--- src/rtl/fetch_ctrl.sv ---
// Instruction fetch controller: one outstanding request, hold buffer for Decode stalls.
// Optional fetch abort on memory timeout is enabled with the FETCH_TIMEOUT_EN macro.
module fetch_ctrl #(
    parameter int TIMEOUT_CYCLES = 64
) (
    input  logic        clk,
    input  logic        rst,
    input  logic [31:0] pc_i,
    input  logic        redirect_i,
    input  logic        stall_d_i,
    output logic        mem_req_o,
    output logic [31:0] mem_addr_o,
    input  logic        mem_gnt_i,
    input  logic        mem_rvalid_i,
    input  logic [31:0] mem_rdata_i,
    output logic        stall_f_o,
    output logic [31:0] instr_o,
    output logic        instr_valid_o,
    output logic        timeout_o
);

    typedef enum logic [2:0] {
        IDLE = 3'd0,
        REQ  = 3'd1,
        WAIT = 3'd2,
        HOLD = 3'd3,
        DROP = 3'd4
    } state_t;

    state_t      state_r;
    state_t      state_next_s;
    logic [31:0] hold_r;
    logic [31:0] last_r;
    logic        deliver_s;
    logic        from_hold_s;
    logic        capture_s;
    logic        to_s;
    logic [31:0] instr_s;

`ifdef FETCH_TIMEOUT_EN
    localparam int CW = $clog2(TIMEOUT_CYCLES + 1);
    logic [CW-1:0] cnt_r;
    logic          in_wait_s;
    logic          stay_wait_s;

    assign in_wait_s   = (state_r == WAIT) || (state_r == DROP);
    assign stay_wait_s = (state_next_s == WAIT) || (state_next_s == DROP);
    assign to_s        = in_wait_s && (cnt_r == CW'(TIMEOUT_CYCLES));

    // Cycles spent waiting for a response; clears when the wait states are left
    always_ff @(posedge clk or posedge rst) begin
        if (rst) begin
            cnt_r <= '0;
        end else if (in_wait_s && stay_wait_s) begin
            cnt_r <= cnt_r + CW'(1);
        end else begin
            cnt_r <= '0;
        end
    end
`else
    assign to_s = 1'b0;
`endif

    // State register
    always_ff @(posedge clk or posedge rst) begin
        if (rst) begin
            state_r <= IDLE;
        end else begin
            state_r <= state_next_s;
        end
    end

    // Next-state and delivery decode; a timeout abort outranks any response
    always_comb begin
        state_next_s = state_r;
        deliver_s    = 1'b0;
        from_hold_s  = 1'b0;
        capture_s    = 1'b0;
        case (state_r)
            IDLE: state_next_s = REQ;
            REQ: begin
                if (mem_gnt_i) begin
                    state_next_s = redirect_i ? DROP : WAIT;
                end else begin
                    state_next_s = REQ;
                end
            end
            WAIT: begin
                if (to_s) begin
                    state_next_s = REQ;
                end else if (mem_rvalid_i) begin
                    if (redirect_i) begin
                        state_next_s = REQ;
                    end else if (!stall_d_i) begin
                        deliver_s    = 1'b1;
                        state_next_s = REQ;
                    end else begin
                        capture_s    = 1'b1;
                        state_next_s = HOLD;
                    end
                end else if (redirect_i) begin
                    state_next_s = DROP;
                end else begin
                    state_next_s = WAIT;
                end
            end
            HOLD: begin
                if (redirect_i) begin
                    state_next_s = REQ;
                end else if (!stall_d_i) begin
                    deliver_s    = 1'b1;
                    from_hold_s  = 1'b1;
                    state_next_s = REQ;
                end else begin
                    state_next_s = HOLD;
                end
            end
            DROP: begin
                if (to_s || mem_rvalid_i) begin
                    state_next_s = REQ;
                end else begin
                    state_next_s = DROP;
                end
            end
            default: state_next_s = IDLE;
        endcase
    end

    // Output decode; IDLE (held during reset) keeps the PC frozen even under redirect
    always_comb begin
        if (deliver_s) begin
            instr_s = from_hold_s ? hold_r : mem_rdata_i;
        end else begin
            instr_s = last_r;
        end
        if (state_r == IDLE) begin
            stall_f_o = 1'b1;
        end else if (redirect_i) begin
            stall_f_o = 1'b0;
        end else begin
            stall_f_o = !deliver_s;
        end
    end

    assign mem_req_o     = (state_r == REQ);
    assign mem_addr_o    = pc_i;
    assign instr_o       = instr_s;
    assign instr_valid_o = deliver_s;
    assign timeout_o     = to_s;

    // Hold buffer for stalled responses and the last instruction presented to Decode
    always_ff @(posedge clk or posedge rst) begin
        if (rst) begin
            hold_r <= 32'd0;
            last_r <= 32'd0;
        end else begin
            if (capture_s) begin
                hold_r <= mem_rdata_i;
            end
            if (deliver_s) begin
                last_r <= instr_s;
            end
        end
    end

endmodule
--- config.mk ---
export PLATFORM = ihp-sg13g2
export DESIGN_NAME = fetch_ctrl
export DESIGN_NICKNAME = d
export VERILOG_FILES = /design/src/rtl/fetch_ctrl.sv
export SDC_FILE = /design/constraint.sdc
export NUM_CORES = 1
export LEC_CHECK = 0
export BUFFER_PORTS_ARGS = -buffer_cell sg13g2_buf_4
export CAP_MARGIN = 20
export CELL_PAD_IN_SITES_DETAIL_PLACEMENT = 0
export CELL_PAD_IN_SITES_GLOBAL_PLACEMENT = 2
export CORE_AREA = 18 18 134 222
export DETAILED_ROUTE_END_ITERATION = 10
export DIE_AREA = 0 0 152 240
export HOLD_SLACK_MARGIN = 0.15
export PLACE_DENSITY_LB_ADDON = 0.1
export SLEW_MARGIN = 20
export SYNTH_ARGS = -nofsm -noshare
export SYNTH_HDL_FRONTEND = slang
export SYNTH_SLANG_ARGS = --single-unit
--- constraint.sdc ---
create_clock -name clk -period 1.7 [get_ports clk]
set_input_delay 0.34 -clock clk [delete_from_list [all_inputs] [get_ports clk]]
set_output_delay 0.34 -clock clk [all_outputs]
set_load 0.01 [all_outputs]
==> impl_metrics.ini, run 1 <==
[critical_path]
critPathMaxStageDelay_ns = 0.33
cp_top_family = simple AND/OR/NAND/NOR gates
cp-end-kind = output port
crit_buf_inv = 4
worstPathMaxFanout = 8
cp_slowest_cell = or4_2
crit_top_cell = buf_8
cp.arrival_ns = 1.40
crit_chain = nand2b_1 -> or4_2 -> buf_8 -> buf_8 -> buf_2 -> a22oi_1 -> buf_4
critPathKind = register to output port
required_ns = 1.36
startpoint_type = register

[floorplanning]
ios = 138
row_count = 53
tap_cells = 0
die_w_um = 152
die_h_um = 240
die-area_um2 = 36500
coreArea_um2 = 23200
start_util = 0.266

[place]
io_buffers = 72
dp.cells = 420
pre_cts_slack_ns = -0.0142
place_hpwl_mm = 9.96
globalplace.congestion = 0.484

[synthesis]
synth_top_area_cell = dfrbpq_1
yosysWarnings = 1
synth_fp_nets = 413
ys_ff_latch = 67
synth.distinct_cells = 26
ys.flop_type = dfrbpq_1
syn_area_um2 = 6160
yosys-top-cells-count = dfrbpq_1 (67), a22oi_1 (64), buf_1 (37)
synth_area_leaders = dfrbpq_1 (53%), a22oi_1 (11%), mux2_1 (9.7%)
synthCells = 343
synth.most_common_cell = dfrbpq_1
ys_seq_area_frac = 0.533
synth_top_area_frac = 0.533
syn_area_per_cell_um2 = 18.0

[global_route]
grt_max_degree = 17
grt_pass1_wl_mm = 20.7
antenna_found_initial = 0
overflow = 0
first_global_vias = 3064
grt_usage = 0.0516

[sta]
rsz0062_at_grt = yes
min_period_ns = 1.74
worst_pin_slew_ns = 0.264
setup_viol = 12
clock.fmax_mhz = 575
hold_viol = 0
drv_fanout = 1
relSlewSlack = 0.895
fin_ws_ns = -0.0383
finalCritPeriodShare = 1.02
skew_ns = 0.00510
maxSlewViolCount = 0

[drt]
drc = 0
antenna_left = 0
first_pass_iters = 4
wire_per_inst_um = 28.5
initialDrtViolationCount = 134
viasPerCell = 5.88
wirelength_mm = 13.3
vias = 2734

[power_and_ir_drop]
swShare = 0.209
powerDensity_nw_per_um2 = 786
p_sw_mw = 1.42
pwr-share-comb = 0.228
p_leak_nw = 979
clock_power_share = 0.297
ir_drop_mv = 8.32
p_seq_frac = 0.474
finalPower_mw = 6.81
intPower_mw = 5.39

[clocking]
clk_path_buf_depth = 2
cts-buffers-inserted = 17
cts_sinks = 67
cts_tree = done
h-tree-depth = 4
clock_latency_ns = 0.30
cts.clk_slew.worst_paths_ns = 0.03
cts_root_buf = buf_8

[run_status]
violations = fanout limit, setup timing
status = finished with violations

[layout]
fin_cells = 465
fin_util = 0.374
area_growth_pct = 40.8
diodes = 0
finish.net_count = 524
drive_gt1_frac = 0.366

[run]
max_cap_violations = 0

[hold_path]
min_path_type = input port to register
## layout make-up
class / instances / area, um2
fillers: 1480 / 14500
multi-input cells: 185 / 2230
tie cells: 1 / 7.26
inverters: 35 / 198
clock inverters: 13 / 70.8
repair buffers: 147 / 2130
flip-flops and latches: 67 / 3280
clock buffers: 17 / 749
## state kept, by name, indices dropped and copies added (netlist names)
register  count
hold_r       32
last_r       32
state_r       3
## per-layer routing
metal   GRT usage  wire (um)
Metal2      0.134       7390
Metal3     0.0786       5780
Metal4    0.00112         85
Metal5          0          5
## metrics by stage
step | setup TNS [ns] | hold WS (ns) | area (um2)
after floorplan | 0 | 0.278 | 6160
after global placement | -0.000275 | 0.289 | 7240
after detailed placement | -0.0142 | 0.293 | 7240
after CTS | -0.335 | 0.201 | 8350
after global routing | -3.55 | 0.193 | 8670
final | -0.223 | 0.216 | 8670
## cells in the final DEF (no fill, tap or decap), types with 2 or more instances in the layout
master	Yosys	layout
a21oi_2	0	22
a21oi_1	31	9
buf_2	1	8
buf_8	7	28
nor3_1	2	2
nand3_1	2	2
nor2b_1	3	3
dfrbpq_1	67	66
buf_1	37	32
buf_16	0	17
buf_4	10	79
o21ai_1	3	3
a22oi_1	64	64
nand2_1	33	27
inv_1	34	46
mux2_1	33	33
nor2_1	2	2
nand2_2	0	6
mux2_2	2	2
nor3_2	2	2
nand2b_1	2	2
## cell families (layout without fill, tap and decap cells)
family,after synthesis,count (layout),share of synthesized area
AND/OR/NAND/NOR,52,52,0.0716
other,1,1,0.00118
buffers and inverters,90,212,0.127
multiplexers,35,35,0.104
AO/OA/AOI/OAI,98,98,0.163
flip-flops,67,67,0.533
## what timing repair did
action,in CTS,in global routing
hold buffers,0,0
cloned,0,0
gates resized for setup,40,40
pin swaps,19,14
setup buffers,5,10
setup endpoints to repair,31,32
## power by group through the flow
stage / clock (mW) / combinational [mW] / sequential (mW)
after floorplan: 0 / 0.815 / 3.19
after global placement: 0 / 1.50 / 3.24
after detailed placement: 0 / 1.50 / 3.23
after CTS: 2.07 / 1.56 / 3.23
after global routing: 2.13 / 1.73 / 3.28
final: 2.03 / 1.56 / 3.23
## final timing paths
kind / depth (start not counted) / to / from / slack (ns)
setup / recovery: 7 / instr_o[9] / state_r[1] / -0.04
hold reg to reg: 2 / last_r[26] / last_r[26] / 0.30
setup reg to reg: 7 / hold_r[5] / state_r[2] / 0.30
min in group asynchronous: 2 / last_r[6] / rst / 0.33
hold / removal: 2 / state_r[1] / redirect_i / 0.22
max in group asynchronous: 4 / hold_r[3] / rst / 0.90
## worst register-to-register path, delay by kind of cell, from the launching register on
family	cells	stage delay, ns
buf+inv	3	0.53
flops	1	0.19
simple gates	3	0.38
mux	1	0.18
Power figures use the tool's default switching activity.
==> run 2: changes to the inputs <==
- RECOVER_POWER: default -> 100
==> run 2 against run 1 <==
  * Die area did not move
  * Wire length barely moved
  * Largest cell class unchanged
  * Maximum frequency barely moved
  * The run still ends with fanout limit, setup timing unresolved
  * Largest power group unchanged
  * Critical endpoint unchanged
  * Clock skew barely moved
==> impl_metrics.ini, run 2 (same netlist as run 1, synthesis figures left out) <==
[run]
max_cap_violations = 0

[drt]
initialDrtViolationCount = 134
vias = 2737
wire_per_inst_um = 28.5
antenna_left = 0
wirelength_mm = 13.3
metal2_length_mm = 7.39
drc = 0
dr_wl_metal3_mm = 5.78
maxUsedRoutingLayer = Metal5
first_pass_iters = 4
route.metal4.wl_um = 82
viasPerCell = 5.89

[sta]
setup_viol = 12
drv_fanout = 1
worst_pin_slew_ns = 0.264
fin_ws_ns = -0.0387
min_period_ns = 1.74
relSlewSlack = 0.895
maxSlewViolCount = 0
skew_ns = 0.00520
hold_viol = 0
finalCritPeriodShare = 1.02
rsz0062_at_grt = yes
clock.fmax_mhz = 575
fin_worst_hold_slack_ns = 0.217

[layout]
largest_registers = hold_r (32), last_r (32), state_r (3)
diodes = 0
final_common_cell = buf_4
fillers = 1485
drive_gt1_frac = 0.355
layout_common_cells = buf_4 (77), dfrbpq_1 (66), a22oi_1 (64)
fin_cells = 465
finish.net_count = 524
area_growth_pct = 40.1

[clocking]
cts-buffers-inserted = 17
cts_root_buf = buf_8
clock_latency_ns = 0.30
cts_tree = done
cts.clk_slew.worst_paths_ns = 0.03
h-tree-depth = 4
postCtsHoldBufs = 0
cts_sinks = 67
clk_path_buf_depth = 2

[critical_path]
worstPathMaxFanout = 8
startpoint_type = register
required_ns = 1.36
cp.arrival_ns = 1.40
critPathKind = register to output port
cp-end-kind = output port

[hold_path]
min_path_type = input port to register

[global_route]
grt_max_degree = 17
antenna_found_initial = 0
first_global_vias = 3064
grt_usage = 0.0516
grt_pass1_wl_mm = 20.7
overflow = 0

[place]
dp.cells = 420
io_buffers = 72
place_hpwl_mm = 9.96
globalplace.congestion = 0.484

[floorplanning]
row_count = 53
coreArea_um2 = 23200
start_util = 0.266
die-area_um2 = 36500
die_h_um = 240
die_w_um = 152
ios = 138
tap_cells = 0

[power_and_ir_drop]
p_leak_nw = 979
ir_drop_mv = 9.06
powerDensity_nw_per_um2 = 789
finalPower_mw = 6.81

[run_status]
status = finished with violations
violations = fanout limit, setup timing
[run 2: worst max-delay path, stage by stage, from the launching register on]
cell	delay, ns
dfrbpq_1	0.18
nand2b_1	0.09
or4_2	0.33
buf_8	0.12
buf_8	0.08
buf_2	0.08
a22oi_1	0.10
buf_4	0.13
[run 2: repair_timing]
item	4_1_cts	5_1_grt
setup buffers	5	10
endpoints found under the setup margin	31	32
resized for setup	40	40
pin swaps	19	14
[run 2: per-stage QoR]
stage | utilization | worst slack (ns) | area [um2] | setup TNS [ns]
3_5_place_dp | 0.313 | -0.0142 | 7240 | -0.0142
6_report | 0.372 | -0.0387 | 8630 | -0.228
3_3_place_gp | 0.313 | -0.000275 | 7240 | -0.000275
5_1_grt | 0.372 | -0.150 | 8630 | -3.55
4_1_cts | 0.360 | -0.0358 | 8350 | -0.335
2_1_floorplan | - | 0.279 | 6160 | 0
[run 2: layout make-up]
class | count | area (um2) | area share
Clock buffer | 17 | 749 | 0.0869
Multi-Input combinational cell | 185 | 2230 | 0.258
Clock inverter | 13 | 70.8 | 0.00820
Sequential cell | 67 | 3280 | 0.381
Timing Repair Buffer | 147 | 2090 | 0.243
Inverter | 35 | 196 | 0.0227
Tie cell | 1 | 7.26 | 0.000841
[run 2: per-layer routing]
metal	global-route usage	vias up
Metal1	-	1469
Metal4	0.00112	2
Metal3	0.0786	37
Metal2	0.134	1229
Metal5	0	-
[run 2: final timing paths]
check	start	endpoint	slack [ns]	cells after the start
max in group asynchronous	rst	last_r[26]	0.53	5
setup / recovery	state_r[1]	instr_o[9]	-0.04	7
min in group asynchronous	rst	last_r[6]	0.54	2
hold reg to reg	last_r[26]	last_r[26]	0.30	2
hold / removal	redirect_i	state_r[1]	0.22	2
setup reg to reg	state_r[2]	hold_r[5]	0.30	7
[run 2: report_power, final]
group          switching, mW  internal, mW  total [mW]
combinational          0.651         0.900        1.55
clock                  0.596          1.43        2.03
sequential             0.173          3.06        3.23
total                   1.42          5.39        6.81
==> run 3: changes to the inputs <==
- MAX_ROUTING_LAYER: default -> Metal4
==> run 3 against run 2 <==
  * The flow still finishes with violations (fanout limit, setup timing)
  * Wire length is essentially flat
  * Maximum frequency about the same
  * Clock power hardly changed
  * Non-clock buffer count unchanged
  * Cell area did not move
  * Clock skew about the same
  * Sequential share of layout area unchanged
  * Die area is the same
  * Core utilization stayed put
  * Combinational power about the same
  * Cell count unchanged
  * Critical endpoint unchanged
  * Largest power group unchanged
==> impl_metrics.ini, run 3 (same netlist as run 1, synthesis figures left out) <==
[critical_path]
ff2ff_path_depth = 7
cp-end-kind = output port
r2r_end = hold_r[5]
worstPathMaxFanout = 8
reg2reg_from = state_r[2]
startpoint_type = register
cp.arrival_ns = 1.40
required_ns = 1.36
critPathKind = register to output port
r2r_setup_slack_ns = 0.29

[drt]
wire_per_inst_um = 28.5
dr_wl_metal3_mm = 5.75
first_pass_iters = 4
antenna_left = 0
metal2_length_mm = 7.43
drc = 0
route.metal4.wl_um = 70
initialDrtViolationCount = 130
viasPerCell = 5.86
vias = 2727
wirelength_mm = 13.3

[global_route]
grt_usage = 0.0719
grt_pass1_wl_mm = 20.7
grtUsagemetal3 = 0.0784
metal2_usage = 0.134
use_metal4 = 0.00112
antenna_found_initial = 0
overflow = 0
first_global_vias = 3090
grt.busiest_layer = Metal2
grt_max_degree = 17

[sta]
skew_ns = 0.00558
worst_pin_slew_ns = 0.262
clock.fmax_mhz = 575
rsz0062_at_grt = yes
min_period_ns = 1.74
finalCritPeriodShare = 1.02
fin_ws_ns = -0.0388
relSlewSlack = 0.895
hold_viol = 0
drv_fanout = 1
setup_viol = 12
maxSlewViolCount = 0

[clocking]
cts_root_buf = buf_8
clk_path_buf_depth = 2
h-tree-depth = 4
postCtsHoldBufs = 0
clock_latency_ns = 0.30
cts.clk_slew.worst_paths_ns = 0.03
cts_tree = done
cts_sinks = 67
cts-buffers-inserted = 17

[place]
dp.cells = 420
place_hpwl_mm = 9.96
globalplace.congestion = 0.603
io_buffers = 72
post_dp_cell_area_um2 = 7240

[floorplanning]
die_h_um = 240
tap_cells = 0
row_count = 53
start_util = 0.266
die_w_um = 152
coreArea_um2 = 23200
ios = 138
die-area_um2 = 36500

[layout]
fillers = 1485
multiInputGateArea_um2 = 2230
layout_common_cells = buf_4 (77), dfrbpq_1 (66), a22oi_1 (64)
finish.net_count = 524
largest_registers = hold_r (32), last_r (32), state_r (3)
area_growth_pct = 40.1
final_common_cell = buf_4
seqCellArea_um2 = 3280
final_area_um2 = 8630
drive_gt1_frac = 0.355
diodes = 0
fin_cells = 465

[power_and_ir_drop]
p_seq_frac = 0.474
p_leak_nw = 979
pwr-share-comb = 0.228
clock_power_share = 0.298
intPower_mw = 5.39
p_sw_mw = 1.43
ir_drop_mv = 9.08
powerDensity_nw_per_um2 = 790
swShare = 0.209

[run_status]
violations = fanout limit, setup timing
status = finished with violations

[hold_path]
min_from = redirect_i
worstHoldEndpoint = state_r[1]
min_path_type = input port to register
worstHoldPathCells = 2

[run]
max_cap_violations = 0
## run 3: cell counts in the layout (fill, tap and decap cells not counted)
No cell type changed its count.
## run 3: final cells by class
cell class / count / area share
Inverter: 35 / 0.0227
Multi-Input combinational cell: 185 / 0.258
Clock inverter: 13 / 0.00820
Clock buffer: 17 / 0.0869
Tie cell: 1 / 0.000841
Timing Repair Buffer: 147 / 0.243
Sequential cell: 67 / 0.381
## run 3: per-stage QoR
step	setup TNS, ns	setup WS, ns	utilization	power [mW]	hold WS [ns]
5_1_grt	-3.54	-0.150	0.372	7.15	0.192
3_5_place_dp	-0.0142	-0.0142	0.313	4.73	0.293
6_report	-0.232	-0.0388	0.372	6.81	0.216
4_1_cts	-0.335	-0.0358	0.360	6.85	0.201
2_1_floorplan	0	0.279	-	4.01	0.278
3_3_place_gp	-0.000275	-0.000275	0.313	4.73	0.289
## run 3: worst max-delay path by stage
| stage | slack (ns) | endpoint | start |
|---|---|---|---|
| floorplan | 0.28 | instr_o[0] | stall_d_i |
| global placement | -0.0003 | instr_o[23] | stall_d_i |
| detailed placement | -0.01 | instr_o[23] | stall_d_i |
| CTS | -0.04 | instr_o[23] | state_r[1] |
| global route | -0.15 | instr_o[9] | state_r[1] |
| finish | -0.04 | instr_o[9] | state_r[1] |
## run 3: repair_timing
action | CTS | global route
setup buffers | 5 | 10
pin swaps | 19 | 14
gates resized for setup | 40 | 40
setup endpoints to repair | 31 | 32
hold endpoints to repair | 0 | 0
## run 3: critical path, stage by stage (launching register included)
cell and delay [ns]:
dfrbpq_1 0.18, nand2b_1 0.09, or4_2 0.33, buf_8 0.12, buf_8 0.09, buf_2 0.08, a22oi_1 0.10, buf_4 0.13
## run 3: per-layer routing
layer   up-vias  share of wire
Metal5        -              0
Metal4        0         0.0053
Metal3       29           0.43
Metal2     1227           0.56
Metal1     1471              -
## run 3: power by group through the flow
stage               clock [mW]  sequential [mW]  combinational (mW)
global route              2.13             3.28                1.73
finish                    2.03             3.23                1.55
CTS                       2.07             3.23                1.56
detailed placement           0             3.23                1.50
floorplan                    0             3.19               0.815
global placement             0             3.24                1.50
